<file path="config.mk">
export PLATFORM = asap7
export DESIGN_NAME = occ_lookup_arbiter
export DESIGN_NICKNAME = d
export VERILOG_FILES = /design/src/rtl/occ_lookup_arbiter.sv
export SDC_FILE = /design/constraint.sdc
export NUM_CORES = 1
export LEC_CHECK = 0
export BUFFER_PORTS_ARGS = -buffer_cell BUFx2_ASAP7_75t_R
export CAP_MARGIN = 0
export CORE_AREA = 1 1 32.2 32.4
export CORNER = TC
export DETAILED_ROUTE_END_ITERATION = 7
export DIE_AREA = 0 0 33.2 33.4
export PLACE_DENSITY = 0.55
export RECOVER_POWER = 25
export SLEW_MARGIN = 20
export SYNTH_ARGS = -nofsm -noshare
export SYNTH_HDL_FRONTEND = slang
export SYNTH_SLANG_ARGS = --single-unit
</file>
<file path="constraint.sdc">
# times in ps, capacitances in fF
create_clock -name clk -period 300 [get_ports clk]
set_input_delay 0 -clock clk [delete_from_list [all_inputs] [get_ports clk]]
set_output_delay 0 -clock clk [all_outputs]
set_load 1 [all_outputs]
</file>
<file path="src/rtl/occ_lookup_arbiter.sv">
// Round-robin arbiter sharing one occ-table read port and one OccDecompress
// instance between N_REQ BWT-extension requesters, one request in flight.
module occ_lookup_arbiter #(
  parameter int              N_REQ    = 2,
  parameter int              ADDR_W   = 32,
  parameter longint unsigned OCC_BASE = 0,
  localparam int             IDW      = $clog2(N_REQ)
) (
  input  logic                   clk,
  input  logic                   rst,
  input  logic [N_REQ-1:0]       req_valid,
  input  logic [N_REQ-1:0][39:0] req_pos,
  output logic [N_REQ-1:0]       req_ready,
  output logic                   mem_req,
  output logic [ADDR_W-1:0]      mem_addr,
  input  logic                   mem_gnt,
  input  logic                   mem_rvalid,
  input  logic [255:0]           mem_rdata,
  output logic [255:0]           dec_block,
  output logic [4:0]             dec_i,
  output logic                   dec_start,
  input  logic [3:0][39:0]       dec_val,
  input  logic                   dec_finish,
  input  logic                   dec_busy,
  output logic                   rsp_valid,
  output logic [IDW-1:0]         rsp_id,
  output logic [3:0][39:0]       rsp_occ,
  input  logic                   rsp_ready
);

  typedef enum logic [2:0] {
    S_IDLE,
    S_RD_REQ,
    S_RD_WAIT,
    S_DEC_START,
    S_DEC_WAIT,
    S_RESP
  } state_e;

  state_e state_q, state_d;

  logic [IDW-1:0]    rr_q, rr_d;
  logic [IDW-1:0]    id_q;
  logic [4:0]        pos_lo_q;
  logic [ADDR_W-1:0] addr_q, addr_d;
  logic [255:0]      blk_q;
  logic [4:0]        dec_i_q;
  logic [3:0][39:0]  occ_q;

  logic              win_found;
  logic [IDW-1:0]    win_idx;
  logic [IDW:0]      cand;
  logic              accept;
  logic              capture;

  // First valid requester at or after rr_q, wrapping at N_REQ.
  always_comb begin
    win_found = 1'b0;
    win_idx   = '0;
    cand      = '0;
    for (int k = 0; k < N_REQ; k++) begin
      cand = {1'b0, rr_q} + (IDW+1)'(k);
      if (cand >= (IDW+1)'(N_REQ)) begin
        cand = cand - (IDW+1)'(N_REQ);
      end
      if (!win_found && req_valid[cand[IDW-1:0]]) begin
        win_found = 1'b1;
        win_idx   = cand[IDW-1:0];
      end
    end
  end

  assign accept  = (state_q == S_IDLE) && win_found;
  assign capture = mem_rvalid &&
                   ((state_q == S_RD_WAIT) ||
                    ((state_q == S_RD_REQ) && mem_gnt));

  always_comb begin
    rr_d = rr_q;
    if (accept) begin
      rr_d = (win_idx == IDW'(N_REQ - 1)) ? '0 : win_idx + IDW'(1);
    end
  end

  assign addr_d = ADDR_W'(OCC_BASE) + ADDR_W'(req_pos[win_idx][39:5]);

  always_ff @(posedge clk) begin
    if (rst) begin
      state_q <= S_IDLE;
    end else begin
      state_q <= state_d;
    end
  end

  always_comb begin
    state_d = state_q;
    unique case (state_q)
      S_IDLE: begin
        if (win_found) state_d = S_RD_REQ;
      end
      S_RD_REQ: begin
        if (mem_gnt) begin
          state_d = mem_rvalid ? S_DEC_START : S_RD_WAIT;
        end
      end
      S_RD_WAIT: begin
        if (mem_rvalid) state_d = S_DEC_START;
      end
      S_DEC_START: begin
        if (!dec_busy) state_d = S_DEC_WAIT;
      end
      S_DEC_WAIT: begin
        if (dec_finish) state_d = S_RESP;
      end
      S_RESP: begin
        if (rsp_ready) state_d = S_IDLE;
      end
      default: state_d = S_IDLE;
    endcase
  end

  always_comb begin
    req_ready = '0;
    if (accept) req_ready[win_idx] = 1'b1;
    mem_req   = (state_q == S_RD_REQ);
    dec_start = (state_q == S_DEC_START) && !dec_busy;
    rsp_valid = (state_q == S_RESP);
  end

  always_ff @(posedge clk) begin
    if (rst) begin
      rr_q     <= '0;
      id_q     <= '0;
      pos_lo_q <= '0;
      addr_q   <= '0;
      blk_q    <= '0;
      dec_i_q  <= '0;
      occ_q    <= '0;
    end else begin
      rr_q <= rr_d;
      if (accept) begin
        id_q     <= win_idx;
        pos_lo_q <= req_pos[win_idx][4:0];
        addr_q   <= addr_d;
      end
      if (capture) begin
        blk_q   <= mem_rdata;
        dec_i_q <= pos_lo_q;
      end
      if ((state_q == S_DEC_WAIT) && dec_finish) begin
        occ_q <= dec_val;
      end
    end
  end

  assign mem_addr  = addr_q;
  assign dec_block = blk_q;
  assign dec_i     = dec_i_q;
  assign rsp_id    = id_q;
  assign rsp_occ   = occ_q;

endmodule

</file>
# ---- Word-level counts from Yosys, hierarchy flattened
# Index checks and enable logic that the tools add are counted.
# Widths: inputs -> output; s select.
dict set report totals {
  regBits 463
  elab_cells 68
}
dict set report classes {
  addsub 4
  n_eq_ne 11
  n_reduce_logical 12
  order_cmp 6
  n_mux 24
}
# operator count
set ops {}
lappend ops {{$mux 37} 2}
lappend ops {{$mux 3} 6}
lappend ops {{$pmux 3 s6} 1}
lappend ops {{$mux 1} 13}
lappend ops {{$ne 2x2->1 const B} 4}
lappend ops {{$logic_and 1x1->1} 7}
lappend ops {{$eq 3x2->1 const B} 2}
lappend ops {{$eq 3x3->1 const B} 2}
lappend ops {{$lt 1x2->1 const B} 3}
lappend ops {{$reduce_and 6->1} 1}
lappend ops {{$ne 2x1->1 const B} 2}
lappend ops {{$eq 3x1->1 const B} 1}
lappend ops {{$logic_not 3->1} 1}
lappend ops {{$add 1x1->2 const B} 1}
lappend ops {{$ge 1x2->1 const B} 1}
lappend ops {{$ge 2x2->1 const B} 1}
lappend ops {{$logic_not 1->1} 2}
lappend ops {{$mux 2} 1}
lappend ops {{$sub 1x1->1 const B} 2}
lappend ops {{$add 1x1->1 const B} 1}
lappend ops {{$demux 1 s1} 1}
lappend ops {{$ge 1x1->1 const B} 1}
lappend ops {{$logic_or 1x1->1} 1}

# ---- Depth between registers and ports, before layout
# Gate-level depths: netlist of the first run.
dict set report depth {
  ltp_word 13
  ltp_mapped 9
  ltp_nobuf 5
}

# ---- Least setup slack after synthesis of the first run
# No wires, ideal clock.
dict set report synth_timing {
  kind {reg-to-reg}
  startpoint {reg state_q[0]}
  endpoint {reg blk_q[100] (netlist: dec_block[100])}
  path_slack_ps 47.2
  synth_period_minus_slack_ps 252.8
  t_arrival_ps 232.7
  setup_time_ps 20.1
  path_stages_with_launch 10
  path_cell_list {DFFHQNx1 BUFx6f INVx6 AND3x1 OAI21x1 BUFx6f BUFx12f BUFx12f NAND2x1 OA211x2}
}
dict set report synth_between {
  elab_chain_len 4
  word_cells_on_any_way 5
  cone_classes {eq/ne (2); reduce/logical (3)}
}
# element line
set synth_lines {}
lappend synth_lines {{from (decl)} 40} ;# state_e state_q, state_d;
lappend synth_lines {{from (signal assigned)} 91} ;# state_q <= state_d;
lappend synth_lines {{$eq 3x1->1} 76} ;# ((state_q == S_RD_REQ) && mem_gnt));
lappend synth_lines {{$logic_and 1x1->1} 76}
lappend synth_lines {{$logic_or 1x1->1 *} 75} ;# ((state_q == S_RD_WAIT) ||
lappend synth_lines {{$logic_and 1x1->1 *} 74} ;# assign capture = mem_rvalid &&
lappend synth_lines {{to (signal assigned)} 147} ;# blk_q <= mem_rdata;
lappend synth_lines {{to (decl)} 46} ;# logic [255:0] blk_q;
# Mark *: on every way between the ends. The rest lies on a longest branch, timed or not.
# A chain may end at the register's enable or synchronous reset.

# ---- Worst setup path in the final report of the first run
dict set report layout_timing {
  startpoint {reg state_q[0]}
  endpoint {reg occ_q (netlist bit rsp_occ[119])}
}
dict set report layout_between {
  elab_chain_len 2
}
# element line
set layout_lines {}
lappend layout_lines {{$eq 3x3->1} 150} ;# if ((state_q == S_DEC_WAIT) && dec_finish) begin
lappend layout_lines {{$logic_and 1x1->1} 150}
lappend layout_lines {{to (signal assigned)} 151} ;# occ_q <= dec_val;
lappend layout_lines {{to (decl)} 48} ;# logic [3:0][39:0] occ_q;
# Every way passes these cells.

==> impl_metrics.toml, run 1 <==
[status]
status = "finished, violations left"
violations = "hold timing, setup timing"

[synth]
yosys.area_share.simple = 0.1577
synth_fa_ha_area_frac = 0
yosysTopAreaCellShare = 0.4881
yosys.area.top_type = "DFFHQNx1"
synth-seq-cells = 463
synth_xor_area_frac = 0.0005798
ys_warn_count = 1
synth_cell_type_count = 27
syn_area_per_cell_um2 = 0.1338
synth_compound_area_frac = 0.2086
synthTopCellsByArea = "DFFHQNx1 49%, OA211x2 18%, NAND2x1 14%, INVx1 7.4%, BUFx12f 3.1%"
ys_seq_area_frac = 0.4881
syn-num-nets = 2572
synth_comb_area_leader = "compound AO/OA/AOI/OAI gates"
syn_inst = 2067
syn_area_um2 = 276.6

[sta]
min_period_ps = 316.5
finalHoldWorstSlack_ps = -63.31
setup_violations = 88
slew_headroom = 0.6428
report.final.hold_viol_count = 291
slew_violations = 0
worst_slack_ps = -16.52
min_period_over_period = 1.055
setup_tns_ps = -376.1
rsz0062_at_grt = "yes"
finClkSkew_ps = 15.68
timing.fmax_mhz = 3159
tightestPinTransition_ps = 114.3

[floorplanning]
start_util = 0.2835
row_count = 116
fp.dieH_um = 33.40
die-area_um2 = 1109
die_width_um = 33.20
ios = 964
coreArea_um2 = 975.9

[routing]
drt_iter0_markers = 499
wl_per_cell_um = 2.214
postRouteAntennaNets = 0
vias = 29620
wirelength_mm = 10.57
drc = 0
viasPerCell = 6.201
drt_first_pass_iters = 4

[setup_path]
reg2reg_setup_slack_ps = -17
worstPathRequired_ps = 390
critPathSlowestCell = "DFFHQNx2"
worst-path-buf-inv = 4
path_max_fanout = 66
crit_path_max_incr_delay_ps = 63
cp_cell_sequence = "BUFx6f > INVx6 > BUFx6f > OR4x1 > BUFx12 > NAND2x1 > OA211x2"
worst-setup-path-type = "reg -> reg"
critPathArrivalTime_ps = 407
cp_common_cell = "BUFx6f"
crit_path_end_kind = "flip-flop"
critPathLaunchType = "flip-flop"
crit_family = "buffers and inverters"

[clock_tree]
cts_sinks = 463
clk_latency_ps = 108
cts_root_buf = "BUFx8"
cts_tree = "built"
clock_path_buffers = 3
clkTransAtPathRegs_ps = 20
numCtsBuffers = 28
htree_levels = 1

[place]
dp_hpwl_mm = 6.933
place.gp.congestion = 0.5862
place_ws_ps = 4.006
io_buffers = 957

[cells_and_area]
diodes = 0
synthToLayoutAreaGrowth_pct = 71.22
nNetsFinal = 4969
drive_gt1_frac = 0.6935
fillers = 4380
final_common_cell = "BUFx2"
finish.utilization = 0.4853
layout_common_cells = "2418 x BUFx2, 464 x INVx1, 462 x DFFHQNx1"

[global_route]
grt_pass1_vias = 23200
grt_pass1_wl_mm = 13.19
grt_usage = 0.09433
grt_overflow = 0
grt_max_degree = 69

[hold_path]
worst_hold_path_type = "in -> reg"

[power_and_ir_drop]
power.density_nw_per_um2 = 14500
power_mw = 6.869
power.leakage_nw = 476.7
ir_drop_mv = 7.477

[run]
cap_viol_max_count = 0
synth_stat cells:
master,count
OAI21x1,3
AND3x2,1
BUFx2,75
INVx3,1
NOR2x1,1
AO21x1,16
BUFx4f,3
AO22x1,1
OR5x1,1
NOR3x1,1
NAND2x1,434
OA211x2,434
XNOR2x2,1
AND3x1,5
BUFx3,37
AOI21x1,4
BUFx6f,13
AND2x2,33
AND2x4,10
AND4x1,1
OR4x1,2
AO222x2,27
BUFx12f,33
DFFHQNx1,463
OR2x2,1
INVx1,465
INVx6,1
worst min-delay path: cells and delay by family:
family	cells	cell delay, ps
compound gates	1	27
simple gates	1	18
buf+inv	1	15
power by group:
group / switching (mW) / internal [mW] / leakage, nW
logic: 1.13 / 1.51 / 355
clock network: 0.707 / 0.809 / 18.7
registers: 0.247 / 2.46 / 103
total: 2.08 / 4.78 / 477
registers in the layout, indices dropped and copies added (netlist names):
register,flops
rsp_id,1
rr_q,1
dec_block,256
state_q,3
mem_addr,32
pos_lo_q,5
rsp_occ,160
dec_i,5
metrics by stage:
step | instances | area [µm²]
6_report | 4777 | 473.6
5_1_grt | 4777 | 473.6
4_1_cts | 3944 | 406.3
3_5_place_dp | 3230 | 345.0
3_3_place_gp | 3230 | 345.0
2_1_floorplan | 2067 | 276.6
area by class of cell:
class                           count  area, µm²  area share
Tap cell                          291      8.486     0.01792
Multi-Input combinational cell    976      102.7      0.2168
Clock buffer                       44      11.31     0.02389
Clock inverter                      8      1.720    0.003633
Sequential cell                   463      135.0      0.2851
Inverter                          467      20.57     0.04344
Timing Repair Buffer             2528      193.8      0.4092
path summary, 6_finish.rpt:
check,start,end,cells past startpoint
min,req_pos[35],mem_addr[30],3
max,state_q[0],rsp_occ[119],7
max reg2reg,state_q[0],rsp_occ[119],7
min reg2reg,pos_lo_q[3],dec_i[3],2
metal layers:
metal  routed length (µm)  up-vias  GRT usage
M1                      -    11400          -
M2                   3535    15170     0.2020
M3                   4727     2423     0.1614
M4                   1629      621    0.06384
M5                    681        6    0.04308
M6                      0        0          0
M7                      0        -          0
cells by family (layout without fill, tap and decap cells):
group	Yosys count	count (layout)
buf+inv	628	3047
simple gates	490	490
compound gates	485	485
flops	463	463
xor+xnor	1	1
repair_timing:
action,in CTS,in global routing
gates resized for setup,1,86
hold buffers,658,798
cloned,0,20
endpoints found under the hold margin,461,458
setup endpoints to repair,2,263
setup buffers,4,16
pin swaps,0,14
Power figures use the tool's default switching activity.
==> inputs of run 2 (changes only) <==
--- a/config.mk
+++ b/config.mk
@@ -11,7 +11,7 @@
 export CORNER = TC
 export DETAILED_ROUTE_END_ITERATION = 7
 export DIE_AREA = 0 0 33.2 33.4
-export PLACE_DENSITY = 0.55
+export PLACE_DENSITY_LB_ADDON = 0.08
 export RECOVER_POWER = 25
 export SLEW_MARGIN = 20
 export SYNTH_ARGS = -nofsm -noshare
==> run 2 against run 1 <==
Compared with the run above:
- the run still ends with hold timing, setup timing unresolved
- fmax increased by 4.9%
- core utilization decreased by 0.49 points
- wire length fell by 3.1%
- final cell count down 0.71%
- die area unchanged
- power is 1.9% lower
- combinational power shrank 5%
- first-iteration DRC count is 13% lower
- sequential power about the same
- register-to-register slack better by 15 ps
==> impl_metrics.toml, run 2 (synthesis results as in run 1) <==
[routing]
drc = 0
viasPerCell = 6.005
wirelength_mm = 10.25
drt_iter0_markers = 433
postRouteAntennaNets = 0
vias = 28480
drt_first_pass_iters = 4
wl_per_cell_um = 2.160

[place]
io_buffers = 957
place.gp.congestion = 0.5850
dp_hpwl_mm = 7.207
dpl.cell_count = 3216
placed_area_um2 = 343.9

[setup_path]
crit_path_end_kind = "flip-flop"
reg2reg_setup_slack_ps = -2
r2r_cells = 8
path_max_fanout = 29
cp_cell_sequence = "BUFx3 > INVx6 > OR4x1 > BUFx3 > BUFx12f > BUFx12f > NAND2x1 > OA211x2"
worstPathRequired_ps = 387
critPathSlowestCell = "DFFHQNx1"
critPathArrivalTime_ps = 389
r2r_start = "state_q[0]"
worst-path-buf-inv = 5
rr_endpoint = "rsp_occ[106]"
critPathLaunchType = "flip-flop"
worst-setup-path-type = "reg -> reg"
crit_family = "buffers and inverters"
crit_path_max_incr_delay_ps = 56

[cells_and_area]
multiInputGateArea_um2 = 102.2
finish.utilization = 0.4804
final_common_cell = "BUFx2"
fillers = 5110
layout_common_cells = "2406 x BUFx2, 464 x INVx1, 463 x DFFHQNx1"
drive_gt1_frac = 0.6887
synthToLayoutAreaGrowth_pct = 69.49
finalNonFillerCells = 4743
largest_register_ffs = 256
stdcell_area_um2 = 468.8
nNetsFinal = 4935
regArea_um2 = 135.0
diodes = 0

[run]
cap_viol_max_count = 0

[global_route]
grt_max_degree = 132
grt_pass1_vias = 23730
grt_pass1_wl_mm = 13.50
grt_overflow = 0
grt_usage = 0.09679

[clock_tree]
clk_latency_ps = 103
clkTransAtPathRegs_ps = 19
cts_tree = "built"
clock_path_buffers = 3
cts_sinks = 463
numCtsBuffers = 28
htree_levels = 1
cts_root_buf = "BUFx8"

[power_and_ir_drop]
intPower_mw = 4.743
power_frac_comb = 0.370
power_frac_clock = 0.230
ir_drop_mv = 5.978
power.leakage_nw = 470.9
power.density_nw_per_um2 = 14370
p_switching_mw = 1.994
sequentialPowerShare = 0.400
p_sw_frac = 0.2960

[floorplanning]
row_count = 116
ios = 964
coreArea_um2 = 975.9
start_util = 0.2835
die-area_um2 = 1109
die_width_um = 33.20
fp.dieH_um = 33.40

[sta]
slew_violations = 0
timing.fmax_mhz = 3313
finalHoldWorstSlack_ps = -56.93
tightestPinTransition_ps = 211.5
setup_violations = 13
report.final.hold_viol_count = 286
worst_slack_ps = -1.842
min_period_ps = 301.8
min_period_over_period = 1.006
rsz0062_at_grt = "yes"
slew_headroom = 0.3390
finClkSkew_ps = 13.28

[hold_path]
holdPathEnd = "pos_lo_q[2]"
holdPathStages = 3
min-delay-start = "req_pos[2]"
worst_hold_path_type = "in -> reg"

[status]
status = "finished, violations left"
violations = "hold timing, setup timing"
run 2: changes by cell type in the layout (fill, tap and decap cells not counted), moves of 5 or more:
cell,previous run,this run
NAND2x2,20,10
NAND2x1,414,424
BUFx12f,21,11
BUFx6f,37,30
BUFx4f,11,4
BUFx2,2418,2406
BUFx4,5,0
run 2: repair_timing:
action                                 4_1_cts  5_1_grt
setup endpoints to repair                    2      115
hold buffers                               656      792
setup buffers                                3       19
pin swaps                                    0        6
resized for setup                            0       34
cloned                                       0        7
endpoints found under the hold margin      458      458
run 2: cell type report:
cell class,instances,share of cell area
multi-input combinational,976,0.2180
timing repair buffer,2494,0.4045
tap,291,0.01810
inverter,467,0.04388
clock buffer,43,0.02547
sequential,463,0.2880
clock inverter,9,0.002053
run 2: worst max path at each step:
stage	startpoint	endpoint	slack [ps]	cells after the start
after floorplan	state_q[0]	dec_block[100]	47	9
after global placement	state_q[0]	dec_block[235]	15	8
after detailed placement	state_q[0]	dec_block[235]	12	8
after CTS	state_q[1]	req_ready[0]	4	4
after global routing	state_q[0]	rsp_occ[42]	-9	8
final	state_q[0]	rsp_occ[106]	-2	8
run 2: tightest hold or removal path: cells and delay by family:
kind                   cells  cell delay (ps)
buffers and inverters      1               15
AND/OR/NAND/NOR            1               18
AO/OA/AOI/OAI              1               27
run 2: per-stage QoR:
step | power [mW] | TNS [ps] | worst slack, ps
floorplan | 4.225 | 0 | 47.18
global placement | 4.802 | 0 | 14.83
detailed placement | 4.803 | 0 | 12.33
CTS | 6.481 | 0 | 3.698
global route | 6.960 | -415.8 | -9.019
finish | 6.738 | -10.41 | -1.842
run 2: routing by layer:
metal  vias up  track usage  wire [µm]
M1       11340            -          -
M2       14550       0.1985       3603
M3        1962       0.1666       4436
M4         626      0.06395       1408
M5           6      0.05421        796
M6           2            0          0
M7           -            0          0
run 2: power by group through the flow:
stage	Sequential, mW	Combinational [mW]	Clock [mW]
2_1_floorplan	2.73	1.49	0
3_3_place_gp	2.76	2.04	0
3_5_place_dp	2.76	2.04	0
4_1_cts	2.70	2.21	1.57
5_1_grt	2.71	2.63	1.62
6_report	2.69	2.50	1.55
==> inputs of run 3 (changes only) <==
==> constraint.sdc (replaced) <==
# times in ps, capacitances in fF
create_clock -name clk -period 300 [get_ports clk]
set_input_delay 60 -clock clk [delete_from_list [all_inputs] [get_ports clk]]
set_output_delay 60 -clock clk [all_outputs]
set_load 1 [all_outputs]
==> run 3 against run 2 <==
Compared with the run above:
- the flow finishes with violations (setup timing)
- clock skew rose by 0.070 ps
- fmax fell by 10%
- core utilization fell by 4.1 points
- largest cell class unchanged
- largest power group unchanged
==> impl_metrics.toml, run 3 (synthesis results as in run 1) <==
[sta]
min_period_ps = 336.7
worst_slack_ps = -36.75
report.final.hold_viol_count = 0
rsz0062_at_grt = "yes"
slew_violations = 0
tightestPinTransition_ps = 146.3
min_period_over_period = 1.122
slew_headroom = 0.5429
timing.fmax_mhz = 2970
setup_violations = 397
finClkSkew_ps = 13.35

[cells_and_area]
final_common_cell = "BUFx2"
drive_gt1_frac = 0.6458
finish.utilization = 0.4390
layout_common_cells = "1756 x BUFx2, 463 x INVx1, 461 x DFFHQNx1"
diodes = 0
synthToLayoutAreaGrowth_pct = 54.89
largest_register_ffs = 256
nNetsFinal = 4309

[power_and_ir_drop]
power_mw = 6.696
power.leakage_nw = 442.5
power.density_nw_per_um2 = 15630
ir_drop_mv = 5.423

[routing]
drt_first_pass_iters = 4
vias = 25680
drc = 0
postRouteAntennaNets = 0
wl_per_cell_um = 2.385
wirelength_mm = 9.818
viasPerCell = 6.239
drt_iter0_markers = 442

[floorplanning]
coreArea_um2 = 975.9
row_count = 116
ios = 964
die-area_um2 = 1109
start_util = 0.2835
die_width_um = 33.20
fp.dieH_um = 33.40

[clock_tree]
clk_latency_ps = 105
cts_root_buf = "BUFx8"
numCtsBuffers = 29
cts_sinks = 463
cts_tree = "built"
htree_levels = 1
clock_path_buffers = 3
clkTransAtPathRegs_ps = 16

[setup_path]
path_max_fanout = 15
r2r_cells = 11
critPathLaunchType = "flip-flop"
worst-setup-path-type = "reg -> reg"
crit_path_end_kind = "flip-flop"
worstPathRequired_ps = 383
critPathArrivalTime_ps = 420

[place]
io_buffers = 957
dp_hpwl_mm = 7.073
place.gp.congestion = 0.5876
place_ws_ps = 13.19

[global_route]
grt_overflow = 0
grt_pass1_wl_mm = 13.52
grt_max_degree = 75
grt_pass1_vias = 23550
grt_usage = 0.09709

[run]
cap_viol_max_count = 0

[status]
status = "finished, violations left"
violations = "setup timing"

[hold_path]
worst_hold_path_type = "in -> reg"
holdPathStages = 4
-- run 3: cell count changes in the layout (fill, tap and decap cells not counted), moves of 2 or more --
| cell | delta |
|---|---|
| BUFx6f | +3 |
| BUFx12f | +16 |
| DFFHQNx1 | -2 |
| BUFx24 | -4 |
| BUFx8 | +7 |
| BUFx2 | -650 |
| DFFHQNx2 | +2 |
| NAND2x2 | +27 |
| BUFx3 | -6 |
| NAND2x1 | -27 |
| BUFx4f | +2 |
| BUFx16f | +5 |
-- run 3: path summary, 6_finish.rpt --
path / endpoint / startpoint / slack, ps
worst max-delay path: dec_block[121] / state_q[1] / -37
worst min register to register: dec_i[1] / pos_lo_q[1] / 75
worst min-delay path: state_q[1] / mem_rvalid / 6
worst max register to register: dec_block[121] / state_q[1] / -37
-- run 3: routing by layer --
metal  global-route usage  vias up  wire length [µm]
M4                0.05883      605              1339
M6                      0        0                 0
M7                      0        -                 0
M1                      -    10080                 -
M3                 0.1701     1770              4143
M5                0.05101        4               768
M2                 0.2035    13220              3566
-- run 3: repair_timing --
item                                   CTS  global route
setup endpoints to repair               26           419
pin swaps                               15             4
cloned                                   8            27
setup buffers                           14            15
resized for setup                       69            89
endpoints found under the hold margin  450           109
hold buffers                           657           139
-- run 3: layout make-up --
| cell class | instances | area (µm²) |
|---|---|---|
| Timing Repair Buffer | 1867 | 148.6 |
| Clock inverter | 9 | 0.8602 |
| Multi-Input combinational cell | 976 | 103.8 |
| Tap cell | 291 | 8.486 |
| Inverter | 467 | 20.59 |
| Fill cell | 5075 | 547.4 |
| Sequential cell | 463 | 135.0 |
| Clock buffer | 43 | 10.99 |
-- run 3: power by group --
group | total (mW) | internal [mW] | switching (mW)
Clock | 1.47 | 0.778 | 0.692
Combinational | 2.52 | 1.44 | 1.07
Sequential | 2.71 | 2.47 | 0.243
-- run 3: metrics by stage --
step	setup TNS [ps]	hold WS [ps]	area, µm²	cells
6_report	-7896	5.504	428.4	4116
5_1_grt	-12177	-0.5723	428.4	4116
4_1_cts	-6120	-16.60	408.8	3936
3_5_place_dp	0	75.88	342.0	3205
3_3_place_gp	0	76.87	342.0	3205
2_1_floorplan	0	54.71	276.6	2067
-- run 3: worst max-delay path, stage by stage, from the launching register on --
cell and delay, ps:
DFFHQNx2 69, BUFx6f 25, BUFx6f 17, BUFx6f 16, INVx3 7, AND2x2 19, OAI21x1 11, BUFx10 28
BUFx6f 34, BUFx6f 27, NAND2x1 13, OA211x2 28
